<file path="config.mk">
export PLATFORM = ihp-sg13g2
export DESIGN_NAME = mips_multicycle_control_flat
export DESIGN_NICKNAME = d
export VERILOG_FILES = /design/src/rtl/mips_ctrl_pkg.sv /design/src/rtl/mips_multicycle_control_if.sv /design/src/rtl/mips_multicycle_control.sv /design/src/flat_wrapper.sv
export SDC_FILE = /design/constraint.sdc
export NUM_CORES = 1
export LEC_CHECK = 0
export BUFFER_PORTS_ARGS = -buffer_cell sg13g2_buf_2
export CAP_MARGIN = 30
export CORE_ASPECT_RATIO = 1.2
export CORE_UTILIZATION = 50
export DETAILED_ROUTE_END_ITERATION = 12
export HOLD_SLACK_MARGIN = 0.06
export PLACE_DENSITY = 0.7
export SETUP_SLACK_MARGIN = 0.15
export SYNTH_ARGS = -nofsm -noshare
export SYNTH_HDL_FRONTEND = slang
export SYNTH_SLANG_ARGS = --single-unit
</file>
<file path="constraint.sdc">
create_clock -name Clk -period 1.5 [get_ports Clk]
set_input_delay 0.3 -clock Clk [delete_from_list [all_inputs] [get_ports Clk]]
set_output_delay 0.3 -clock Clk [all_outputs]
set_load 0.005 [all_outputs]
</file>
<file path="src/rtl/mips_ctrl_pkg.sv">
// Shared encodings for the multicycle MIPS controller: state codes, opcodes,
// and the select/ALU encodings that the datapath and ALUControl also decode.
package mips_ctrl_pkg;

  typedef enum logic [3:0] {
    S_FETCH    = 4'd0,
    S_DECODE   = 4'd1,
    S_MEM_ADDR = 4'd2,
    S_MEM_RD   = 4'd3,
    S_MEM_WB   = 4'd4,
    S_MEM_WR   = 4'd5,
    S_R_EXEC   = 4'd6,
    S_R_WB     = 4'd7,
    S_BRANCH   = 4'd8,
    S_JUMP     = 4'd9,
    S_I_EXEC   = 4'd10,
    S_I_WB     = 4'd11,
    S_HALT     = 4'd15
  } state_t;

  localparam logic [5:0] OP_RTYPE = 6'b000000;
  localparam logic [5:0] OP_LW    = 6'b100011;
  localparam logic [5:0] OP_SW    = 6'b101011;
  localparam logic [5:0] OP_BEQ   = 6'b000100;
  localparam logic [5:0] OP_J     = 6'b000010;
  localparam logic [5:0] OP_ADDI  = 6'b001000;

  localparam logic [2:0] ALUOP_ADD   = 3'b000;
  localparam logic [2:0] ALUOP_SUB   = 3'b001;
  localparam logic [2:0] ALUOP_FUNCT = 3'b010;

  localparam logic [1:0] SRCB_RT     = 2'b00;
  localparam logic [1:0] SRCB_ONE    = 2'b01;
  localparam logic [1:0] SRCB_IMM    = 2'b10;
  localparam logic [1:0] SRCB_BRANCH = 2'b11;

  localparam logic [1:0] PCSRC_ALU    = 2'b00;
  localparam logic [1:0] PCSRC_ALUOUT = 2'b01;
  localparam logic [1:0] PCSRC_JUMP   = 2'b10;

  typedef struct packed {
    logic       pc_write;
    logic       pc_write_cond;
    logic       iord;
    logic       mem_read;
    logic       mem_write;
    logic       ir_write;
    logic       mem_to_reg;
    logic       reg_dst;
    logic       reg_write;
    logic       alu_src_a;
    logic [1:0] alu_src_b;
    logic [2:0] alu_op;
    logic [1:0] pc_source;
  } ctrl_t;

  // States that hold a memory request open until MemReady.
  function automatic logic is_mem_wait(input state_t s);
    return (s == S_FETCH) || (s == S_MEM_RD) || (s == S_MEM_WR);
  endfunction

endpackage

</file>
<file path="src/rtl/mips_multicycle_control_if.sv">
// Controller <-> datapath/memory bundle: opcode and MemReady in, all selects,
// strobes and status out.
interface mips_multicycle_control_if #(
  parameter int unsigned COUNT_WIDTH = 32
);
  logic [5:0]             OpCode;
  logic                   MemReady;
  logic                   PCWrite;
  logic                   PCWriteCond;
  logic                   IorD;
  logic                   MemRead;
  logic                   MemWrite;
  logic                   IRWrite;
  logic                   MemToReg;
  logic                   RegDst;
  logic                   RegWrite;
  logic                   ALUSrcA;
  logic [1:0]             ALUSrcB;
  logic [2:0]             ALUOp;
  logic [1:0]             PCSource;
  logic [3:0]             State;
  logic [COUNT_WIDTH-1:0] InstrRetired;
  logic                   Fault;

  modport master (
    input  OpCode, MemReady,
    output PCWrite, PCWriteCond, IorD, MemRead, MemWrite, IRWrite, MemToReg,
           RegDst, RegWrite, ALUSrcA, ALUSrcB, ALUOp, PCSource, State,
           InstrRetired, Fault
  );

  modport slave (
    output OpCode, MemReady,
    input  PCWrite, PCWriteCond, IorD, MemRead, MemWrite, IRWrite, MemToReg,
           RegDst, RegWrite, ALUSrcA, ALUSrcB, ALUOp, PCSource, State,
           InstrRetired, Fault
  );
endinterface

</file>
<file path="src/rtl/mips_multicycle_control.sv">
// Multicycle MIPS control FSM: sequences fetch/decode/execute/memory/write-back,
// waits on a slow shared memory, counts retired instructions, halts on faults.
module mips_multicycle_control
  import mips_ctrl_pkg::*;
#(
  parameter int unsigned MEM_TIMEOUT = 16,
  parameter int unsigned COUNT_WIDTH = 32
) (
  input logic                      Clk,
  input logic                      Reset,
  mips_multicycle_control_if.master bus
);

  localparam logic [7:0] TMO_LAST = 8'(MEM_TIMEOUT - 1);

  state_t                 state_q, state_d;
  logic [7:0]             tmo_q, tmo_d;
  logic [COUNT_WIDTH-1:0] retired_q, retired_d;
  logic                   retire;
  logic                   tmo_expired;
  ctrl_t                  ctl;

  // This cycle is the last allowed wait; MemReady arriving now still wins.
  assign tmo_expired = !bus.MemReady && (tmo_q >= TMO_LAST);

  always_comb begin
    state_d = state_q;
    retire  = 1'b0;
    case (state_q)
      S_FETCH: begin
        if (bus.MemReady)     state_d = S_DECODE;
        else if (tmo_expired) state_d = S_HALT;
      end
      S_DECODE: begin
        case (bus.OpCode)
          OP_RTYPE: state_d = S_R_EXEC;
          OP_LW,
          OP_SW:    state_d = S_MEM_ADDR;
          OP_BEQ:   state_d = S_BRANCH;
          OP_J:     state_d = S_JUMP;
          OP_ADDI:  state_d = S_I_EXEC;
          default:  state_d = S_HALT;
        endcase
      end
      S_MEM_ADDR: begin
        if (bus.OpCode == OP_LW)      state_d = S_MEM_RD;
        else if (bus.OpCode == OP_SW) state_d = S_MEM_WR;
        else                          state_d = S_HALT;
      end
      S_MEM_RD: begin
        if (bus.MemReady)     state_d = S_MEM_WB;
        else if (tmo_expired) state_d = S_HALT;
      end
      S_MEM_WR: begin
        if (bus.MemReady) begin
          state_d = S_FETCH;
          retire  = 1'b1;
        end else if (tmo_expired) begin
          state_d = S_HALT;
        end
      end
      S_R_EXEC: state_d = S_R_WB;
      S_I_EXEC: state_d = S_I_WB;
      S_MEM_WB, S_R_WB, S_I_WB, S_BRANCH, S_JUMP: begin
        state_d = S_FETCH;
        retire  = 1'b1;
      end
      S_HALT:   state_d = S_HALT;
      default:  state_d = S_HALT;
    endcase
  end

  always_comb begin
    tmo_d = '0;
    if (is_mem_wait(state_q) && !bus.MemReady && (state_d == state_q))
      tmo_d = tmo_q + 8'd1;
  end

  assign retired_d = retired_q + COUNT_WIDTH'(retire);

  always_ff @(posedge Clk) begin
    if (Reset) begin
      state_q   <= S_FETCH;
      tmo_q     <= '0;
      retired_q <= '0;
    end else begin
      state_q   <= state_d;
      tmo_q     <= tmo_d;
      retired_q <= retired_d;
    end
  end

  // Moore decode on state; only the FETCH load strobes look at MemReady.
  always_comb begin
    ctl = '0;
    case (state_q)
      S_FETCH: begin
        ctl.mem_read  = 1'b1;
        ctl.alu_src_b = SRCB_ONE;
        ctl.alu_op    = ALUOP_ADD;
        ctl.pc_source = PCSRC_ALU;
        ctl.ir_write  = bus.MemReady;
        ctl.pc_write  = bus.MemReady;
      end
      S_DECODE: begin
        ctl.alu_src_b = SRCB_BRANCH;
        ctl.alu_op    = ALUOP_ADD;
      end
      S_MEM_ADDR, S_I_EXEC: begin
        ctl.alu_src_a = 1'b1;
        ctl.alu_src_b = SRCB_IMM;
        ctl.alu_op    = ALUOP_ADD;
      end
      S_MEM_RD: begin
        ctl.mem_read = 1'b1;
        ctl.iord     = 1'b1;
      end
      S_MEM_WB: begin
        ctl.reg_write  = 1'b1;
        ctl.mem_to_reg = 1'b1;
      end
      S_MEM_WR: begin
        ctl.mem_write = 1'b1;
        ctl.iord      = 1'b1;
      end
      S_R_EXEC: begin
        ctl.alu_src_a = 1'b1;
        ctl.alu_src_b = SRCB_RT;
        ctl.alu_op    = ALUOP_FUNCT;
      end
      S_R_WB: begin
        ctl.reg_write = 1'b1;
        ctl.reg_dst   = 1'b1;
      end
      S_I_WB: ctl.reg_write = 1'b1;
      S_BRANCH: begin
        ctl.alu_src_a     = 1'b1;
        ctl.alu_src_b     = SRCB_RT;
        ctl.alu_op        = ALUOP_SUB;
        ctl.pc_write_cond = 1'b1;
        ctl.pc_source     = PCSRC_ALUOUT;
      end
      S_JUMP: begin
        ctl.pc_write  = 1'b1;
        ctl.pc_source = PCSRC_JUMP;
      end
      default: ctl = '0;
    endcase
  end

  assign bus.PCWrite      = ctl.pc_write;
  assign bus.PCWriteCond  = ctl.pc_write_cond;
  assign bus.IorD         = ctl.iord;
  assign bus.MemRead      = ctl.mem_read;
  assign bus.MemWrite     = ctl.mem_write;
  assign bus.IRWrite      = ctl.ir_write;
  assign bus.MemToReg     = ctl.mem_to_reg;
  assign bus.RegDst       = ctl.reg_dst;
  assign bus.RegWrite     = ctl.reg_write;
  assign bus.ALUSrcA      = ctl.alu_src_a;
  assign bus.ALUSrcB      = ctl.alu_src_b;
  assign bus.ALUOp        = ctl.alu_op;
  assign bus.PCSource     = ctl.pc_source;
  assign bus.State        = state_q;
  assign bus.InstrRetired = retired_q;
  assign bus.Fault        = (state_q == S_HALT);

endmodule

</file>
<file path="src/flat_wrapper.sv">
// flat-port wrapper written by rule: the top's interface ports become plain ports
module mips_multicycle_control_flat import mips_ctrl_pkg::*;
#(
  parameter int unsigned MEM_TIMEOUT = 16,
  parameter int unsigned COUNT_WIDTH = 32
)
  (Clk, Reset, bus_OpCode, bus_MemReady, bus_PCWrite, bus_PCWriteCond, bus_IorD, bus_MemRead, bus_MemWrite, bus_IRWrite, bus_MemToReg, bus_RegDst, bus_RegWrite, bus_ALUSrcA, bus_ALUSrcB, bus_ALUOp, bus_PCSource, bus_State, bus_InstrRetired, bus_Fault);
  mips_multicycle_control_if #(.COUNT_WIDTH(COUNT_WIDTH)) bus_i ();
  input logic Clk;
  input logic Reset;
  input wire logic [$bits(bus_i.OpCode)-1:0] bus_OpCode;
  input wire logic [$bits(bus_i.MemReady)-1:0] bus_MemReady;
  output wire logic [$bits(bus_i.PCWrite)-1:0] bus_PCWrite;
  output wire logic [$bits(bus_i.PCWriteCond)-1:0] bus_PCWriteCond;
  output wire logic [$bits(bus_i.IorD)-1:0] bus_IorD;
  output wire logic [$bits(bus_i.MemRead)-1:0] bus_MemRead;
  output wire logic [$bits(bus_i.MemWrite)-1:0] bus_MemWrite;
  output wire logic [$bits(bus_i.IRWrite)-1:0] bus_IRWrite;
  output wire logic [$bits(bus_i.MemToReg)-1:0] bus_MemToReg;
  output wire logic [$bits(bus_i.RegDst)-1:0] bus_RegDst;
  output wire logic [$bits(bus_i.RegWrite)-1:0] bus_RegWrite;
  output wire logic [$bits(bus_i.ALUSrcA)-1:0] bus_ALUSrcA;
  output wire logic [$bits(bus_i.ALUSrcB)-1:0] bus_ALUSrcB;
  output wire logic [$bits(bus_i.ALUOp)-1:0] bus_ALUOp;
  output wire logic [$bits(bus_i.PCSource)-1:0] bus_PCSource;
  output wire logic [$bits(bus_i.State)-1:0] bus_State;
  output wire logic [$bits(bus_i.InstrRetired)-1:0] bus_InstrRetired;
  output wire logic [$bits(bus_i.Fault)-1:0] bus_Fault;
  assign bus_i.OpCode = bus_OpCode;
  assign bus_i.MemReady = bus_MemReady;
  assign bus_PCWrite = bus_i.PCWrite;
  assign bus_PCWriteCond = bus_i.PCWriteCond;
  assign bus_IorD = bus_i.IorD;
  assign bus_MemRead = bus_i.MemRead;
  assign bus_MemWrite = bus_i.MemWrite;
  assign bus_IRWrite = bus_i.IRWrite;
  assign bus_MemToReg = bus_i.MemToReg;
  assign bus_RegDst = bus_i.RegDst;
  assign bus_RegWrite = bus_i.RegWrite;
  assign bus_ALUSrcA = bus_i.ALUSrcA;
  assign bus_ALUSrcB = bus_i.ALUSrcB;
  assign bus_ALUOp = bus_i.ALUOp;
  assign bus_PCSource = bus_i.PCSource;
  assign bus_State = bus_i.State;
  assign bus_InstrRetired = bus_i.InstrRetired;
  assign bus_Fault = bus_i.Fault;
  mips_multicycle_control #(.MEM_TIMEOUT(MEM_TIMEOUT), .COUNT_WIDTH(COUNT_WIDTH)) u_core (.Clk(Clk), .Reset(Reset), .bus(bus_i));
endmodule
</file>
==> summary.txt, run 1 <==
Status
  – Outcome: finished clean

Global route
  – Initial antenna violation count: 0
  – First-pass GRT wire length: 16000 um
  – Grt ovf: 0
  – GRT Overall Usage: 7.56%
  – Pin count of the biggest net entering global routing: 9
  – Vias in the first global route: 2592

Finish
  – Ant. Diodes: 0
  – Area growth from synthesis to layout: 28.3%
  – Most frequent cells in the layout: 66 x buf_2, 45 x buf_1, 44 x tiehi
  – Nets: 503
  – Final cell count without fillers: 496
  – Fraction of layout cells with a size suffix above 1: 22.2%
  – Most common cell after layout, fill and taps aside: buf_2

Timing
  – Final Setup Violations: 0
  – Fin crit period: 1.34 ns
  – Clock Skew: 0.00651 ns
  – Slew Limit Fails: 0
  – Fin. Hold Viols: 0
  – Crit share post-route: 89.4%
  – Max-fanout violation count: 0
  – Sum Neg Setup Slack: 0 ns
  – Max Freq: 746 MHz
  – Unrepaired setup endpoints after global routing: true
  – Worst-Margin Slew: 0.220 ns
  – Slew HR: 91.2%

CTS
  – Clock Path Buffers: 2
  – Hold Buf Count CTS: 0
  – CTS Buf Count: 9
  – CTS Sinks: 44
  – Clock transition at path regs: 0.04 ns
  – Root buffer cell: buf_4
  – CTS tree: done
  – Worst skew pair latency: 0.23 ns
  – CTS HTree Levels: 3

Yosys
  – Area leader, netlist: dfrbpq_1
  – Sequential share of the synthesized area: 41.6%
  – Cell Area, Synth: 5180 sq um
  – Yosys cell types: 34
  – Simple-Gate Fraction of Synth Area: 33.1%
  – XOR/XNOR Fraction of Synth Area: 1.68%
  – Area contributors post-synth: dfrbpq_1 42%, mux2_1 7.7%, nor2_1 5.3%
  – Post-Syn Instances: 337
  – Compound-Gate Fraction of Synth Area: 9.18%
  – Mux cell area share after synthesis: 7.71%
  – #FFs+latches synth: 44
  – Syn Area/Cell: 15.4 sq um
  – Yosys top cell area share: 41.6%
  – Main combinational cell family by area after synthesis: simple AND/OR/NAND/NOR gates
  – Synth warn: 1

Die
  – DIE AREA: 18700 sq um
  – Die X: 128 um
  – Die H: 146 um
  – Initial Util: 51.0%
  – Rows: 29
  – Ports: 63
  – Core area: 10200 sq um
  – Tap cells: 0

Run
  – Max cap viols: 0

Pwr
  – Leakage: 0.248 uW
  – Tot Pwr: 3330 uW
  – Power Dens Cells: 501 nW/um^2
  – Worst VDD drop: 0.00851 V

Worst setup path
  – R2R depth: 8
  – CP Launch Type: flop
  – Critical path class: flop to flop
  – Worst reg-to-reg setup slack: 0.16 ns
  – CP Data Arrival Time: 1.46 ns
  – CP endpoint kind: flop
  – Worst R2R Start: u_core.bus.State[2]$_SDFF_PP0_
  – Maximum fanout along the worst path: 8
  – Reg2reg end: u_core.bus.InstrRetired[23]$_SDFF_PP0_
  – WP data required: 1.61 ns

Placed design
  – Final HPWL DP: 7990 um
  – Gp weighted congestion: 0.481
  – Cells after DPL: 464
  – Number of port buffers: 61

Detailed routing
  – Vias per cell: 5.55
  – DRT Metal2 WL: 5920 um
  – Detailed-route via count: 2754
  – Drt first pass iters: 4
  – Routed Antenna Nets: 0
  – DR iter-0 viols: 160
  – WL Metal3: 4000 um
  – Wire per inst: 20.7 um
  – # DRC: 0
  – DR WL Metal4: 342 um
  – Final wirelength: 10300 um

Min path
  – Min-delay worst type: flop to flop
  – Hold Startpoint: u_core.tmo_q[3]$_SDFF_PP0_
  – Worst Hold Depth: 2
  – Worst Hold Path EP: u_core.tmo_q[3]$_SDFF_PP0_
## power breakdown
part / switching, uW / total, uW / internal [uW]
registers: 40.9 / 1720 / 1680
clock network: 255 / 484 / 228
logic: 566 / 1120 / 559
total: 862 / 3330 / 2470
## synthesized netlist by cell type
cell type / n
mux2_1: 22
xnor2_1: 3
nor3_2: 2
nand2_1: 18
buf_2: 1
and3_1: 3
nand3b_1: 4
nor4_2: 3
xor2_1: 3
a21oi_1: 15
inv_1: 14
o21ai_1: 16
buf_8: 4
a21o_1: 7
and2_1: 5
and4_1: 6
nor2_1: 38
nand3_1: 14
dfrbpq_1: 44
buf_1: 15
tielo: 1
nor3_1: 22
nand4_1: 10
nor4_1: 6
nor2b_2: 1
a221oi_1: 5
buf_4: 3
or4_1: 2
nand2b_1: 10
or3_1: 8
tiehi: 1
or2_1: 6
a22oi_1: 3
nor2b_1: 22
## sequential cells by signal (all words and copies together) (netlist names)
register                 cells
u_core.bus.State             4
u_core.bus.InstrRetired     32
u_core.tmo_q                 8
## critical path, cell delays in order, from the launching register on
cell	delay [ns]
dfrbpq_2	0.21
or2_1	0.11
buf_1	0.08
nand4_1	0.09
a21o_1	0.16
buf_8	0.10
buf_1	0.11
nor3_1	0.17
mux2_1	0.20
## metal layers
| layer | share of wire (%) | vias up | global-route usage [%] |
|---|---|---|---|
| Metal1 | - | 1482 | - |
| Metal2 | 58 | 1215 | 21.4 |
| Metal3 | 39 | 57 | 9.98 |
| Metal4 | 3.3 | 0 | 0 |
| Metal5 | 0 | - | 0 |
## area by class of cell
class                   instances  area, sq um
flip-flops and latches         44         2170
tie cells                      49          356
inverters                      14         76.2
clock inverters                 4         21.8
fillers                       546         3510
repair buffers                122         1140
clock buffers                   9          131
multi-input cells             254         2750
## per-stage QoR
step | cell area [sq um] | worst slack [ns] | util (%) | hold WS, ns
floorplan | 5520 | 0.278 | - | 0.284
global placement | 6160 | 0.0978 | 60.6 | 0.302
detailed placement | 6160 | 0.0644 | 60.6 | 0.311
CTS | 6370 | 0.111 | 62.7 | 0.325
global route | 6640 | 0.0708 | 65.4 | 0.346
finish | 6640 | 0.159 | 65.4 | 0.323
## logic make-up after synthesis
logic type             after synthesis
buffers and inverters               37
XOR/XNOR                             6
AO/OA/AOI/OAI                       46
flip-flops                          44
AND/OR/NAND/NOR                    180
multiplexers                        22
other                                2
## worst max path at each step
stage / start / to / slack [ns] / cells past startpoint
finish: u_core.bus.State[2]$_SDFF_PP0_ / u_core.bus.InstrRetired[23]$_SDFF_PP0_ / 0.16 / 8
global route: u_core.bus.State[2]$_SDFF_PP0_ / u_core.bus.InstrRetired[23]$_SDFF_PP0_ / 0.07 / 8
detailed placement: bus_OpCode[5] / u_core.tmo_q[0]$_SDFF_PP0_ / 0.06 / 6
global placement: bus_OpCode[5] / u_core.tmo_q[0]$_SDFF_PP0_ / 0.1 / 6
floorplan: u_core.bus.State[2]$_SDFF_PP0_ / u_core.bus.InstrRetired[14]$_SDFF_PP0_ / 0.28 / 9
CTS: u_core.bus.State[2]$_SDFF_PP0_ / bus_PCWrite / 0.11 / 6
## timing repair
item	4_1_cts	5_1_grt
gates resized for setup	12	28
endpoints found under the setup margin	19	33
pin swaps	2	8
setup buffers	2	17
No activity file was read; power rests on OpenSTA's default activity.
==> inputs of run 2 (changes only) <==
--- a/config.mk
+++ b/config.mk
@@ -7,11 +7,13 @@
 export LEC_CHECK = 0
 export BUFFER_PORTS_ARGS = -buffer_cell sg13g2_buf_2
 export CAP_MARGIN = 30
+export CELL_PAD_IN_SITES_DETAIL_PLACEMENT = 1
+export CELL_PAD_IN_SITES_GLOBAL_PLACEMENT = 1
 export CORE_ASPECT_RATIO = 1.2
-export CORE_UTILIZATION = 50
+export CORE_UTILIZATION = 44
 export DETAILED_ROUTE_END_ITERATION = 12
 export HOLD_SLACK_MARGIN = 0.06
-export PLACE_DENSITY = 0.7
+export PLACE_DENSITY = 0.78
 export SETUP_SLACK_MARGIN = 0.15
 export SYNTH_ARGS = -nofsm -noshare
 export SYNTH_HDL_FRONTEND = slang
==> run 2 against run 1 <==
Effect of this change:
- cell count grew 2.0%
- global-route usage grew 0.42 points
- critical path depth fell by 1
- clock power up 4%
- routed wire length grew 21%
- critical path type unchanged
==> summary.txt, run 2 (same netlist as run 1, synthesis figures left out) <==
CTS
  – CTS Sinks: 44
  – Root buffer cell: buf_4
  – CTS Buf Count: 9
  – Clock transition at path regs: 0.05 ns
  – Clock Path Buffers: 2
  – CTS HTree Levels: 3
  – Worst skew pair latency: 0.24 ns
  – CTS tree: done

Finish
  – Max reg flops: 32
  – Area growth from synthesis to layout: 32.4%
  – Final cell count without fillers: 506
  – Ant. Diodes: 0
  – Nets: 513
  – Fraction of layout cells with a size suffix above 1: 26.3%
  – Final core occ: 59.5%
  – Most frequent cells in the layout: 71 x buf_2, 48 x buf_1, 44 x tiehi
  – Most common cell after layout, fill and taps aside: buf_2

Pwr
  – Clock network power share: 14.4%
  – Sw Ratio: 27.1%
  – Combinational fraction of design power: 36.0%
  – Leakage: 0.269 uW
  – Sequential share of power: 49.6%
  – Sw power: 944 uW
  – Worst VDD drop: 0.00398 V
  – Power Dens Cells: 507 nW/um^2
  – Pint: 2540 uW

Timing
  – Max Freq: 746 MHz
  – Sum Neg Setup Slack: 0 ns
  – Slew HR: 90.1%
  – Unrepaired setup endpoints after global routing: true
  – Fin. Hold Viols: 0
  – Worst-Margin Slew: 0.249 ns
  – Slew Limit Fails: 0
  – Clock Skew: 0.00648 ns
  – Max-fanout violation count: 0
  – Final Setup Violations: 0
  – Fin crit period: 1.34 ns
  – Crit share post-route: 89.4%

Global route
  – Global routing's busiest layer: Metal2
  – Grt ovf: 0
  – Initial antenna violation count: 0
  – Metal2 usage: 22.7%
  – Metal4 Resource Use GR: 0%
  – Metal3 Use GR: 10.6%
  – GRT Overall Usage: 7.98%
  – Pin count of the biggest net entering global routing: 9
  – Vias in the first global route: 2927
  – First-pass GRT wire length: 18800 um

Detailed routing
  – Final wirelength: 12400 um
  – # DRC: 0
  – Detailed-route via count: 2893
  – DR iter-0 viols: 163
  – Vias per cell: 5.72
  – Routed Antenna Nets: 0
  – Wire per inst: 24.5 um
  – Drt first pass iters: 4

Worst setup path
  – Maximum fanout along the worst path: 5
  – CP startpoint: u_core.bus.InstrRetired[1]$_SDFF_PP0_
  – Worst Setup EP: u_core.bus.InstrRetired[23]$_SDFF_PP0_
  – Critical path class: flop to flop
  – CP Data Arrival Time: 1.46 ns
  – Worst reg-to-reg setup slack: 0.16 ns
  – Worst R2R Start: u_core.bus.InstrRetired[1]$_SDFF_PP0_
  – R2R depth: 7
  – Reg2reg end: u_core.bus.InstrRetired[23]$_SDFF_PP0_
  – WP data required: 1.62 ns
  – CP endpoint kind: flop
  – CP Launch Type: flop

Placed design
  – Cells after DPL: 471
  – Final HPWL DP: 9240 um
  – Gp weighted congestion: 0.491
  – Number of port buffers: 61

Die
  – Die H: 154 um
  – Core area: 11500 sq um
  – Die X: 134 um
  – Initial Util: 44.9%
  – Ports: 63
  – DIE AREA: 20600 sq um
  – Tap cells: 0
  – Rows: 31

Status
  – Outcome: finished clean

Min path
  – Min-delay worst type: input port to flop

Run
  – Max cap viols: 0
run 2: cell count changes in the layout (fill, tap and decap cells not counted), moves of 2 or more:
cell,delta
buf_1,+3
buf_2,+5
buf_8,+3
dfrbpq_1,-2
dfrbpq_2,+2
nor3_1,-7
nor3_2,+7
nor4_1,-2
nor4_2,+2
run 2: critical path, stage by stage (launching register included):
cell	delay [ns]
dfrbpq_2	0.21
and2_1	0.14
nand4_1	0.13
a21o_2	0.18
buf_1	0.11
buf_1	0.12
nor3_2	0.14
mux2_1	0.20
run 2: final cells by class:
type                    instances  area [sq um]
clock inverters                 4          21.8
multi-input cells             254          2840
inverters                      14          76.2
flip-flops and latches         44          2170
repair buffers                132          1260
clock buffers                   9           131
tie cells                      49           356
fillers                       833          4670
run 2: power groups by stage:
stage | combinational, uW | sequential, uW | clock, uW
final | 1250 | 1720 | 502
after global routing | 1370 | 1730 | 568
after floorplan | 612 | 1730 | 0
after global placement | 962 | 1720 | 0
after CTS | 1090 | 1720 | 522
after detailed placement | 982 | 1730 | 0
run 2: per-stage QoR:
stage	hold slack, ns	area (sq um)	worst slack [ns]	total power (uW)
floorplan	0.284	5520	0.278	2340
detailed placement	0.326	6200	0.0551	2710
global placement	0.300	6200	0.117	2680
finish	0.252	6860	0.159	3480
global route	0.252	6860	0.0741	3670
CTS	0.253	6530	0.142	3330
run 2: routing by layer:
layer	part of all wire (%)	routed length (um)	vias to the layer above
Metal1	-	-	1503
Metal2	59	7310	1326
Metal3	38	4710	64
Metal4	2.9	355	0
Metal5	0	0	-
run 2: worst min path at each step:
stage | from | cells after the start | slack, ns | to
2_1_floorplan | u_core.tmo_q[3]$_SDFF_PP0_ | 2 | 0.28 | u_core.tmo_q[3]$_SDFF_PP0_
3_3_place_gp | u_core.tmo_q[3]$_SDFF_PP0_ | 2 | 0.30 | u_core.tmo_q[3]$_SDFF_PP0_
3_5_place_dp | u_core.bus.InstrRetired[3]$_SDFF_PP0_ | 2 | 0.33 | u_core.bus.InstrRetired[3]$_SDFF_PP0_
4_1_cts | Reset | 2 | 0.25 | u_core.bus.InstrRetired[4]$_SDFF_PP0_
5_1_grt | Reset | 2 | 0.25 | u_core.bus.InstrRetired[4]$_SDFF_PP0_
6_report | Reset | 2 | 0.25 | u_core.bus.InstrRetired[4]$_SDFF_PP0_
run 2: what timing repair did:
item | CTS | global route
resized for setup | 25 | 40
endpoints found under the setup margin | 27 | 37
setup buffers | 7 | 15
pin swaps | 3 | 11
hold buffers | 0 | 0
gates cloned | 0 | 0
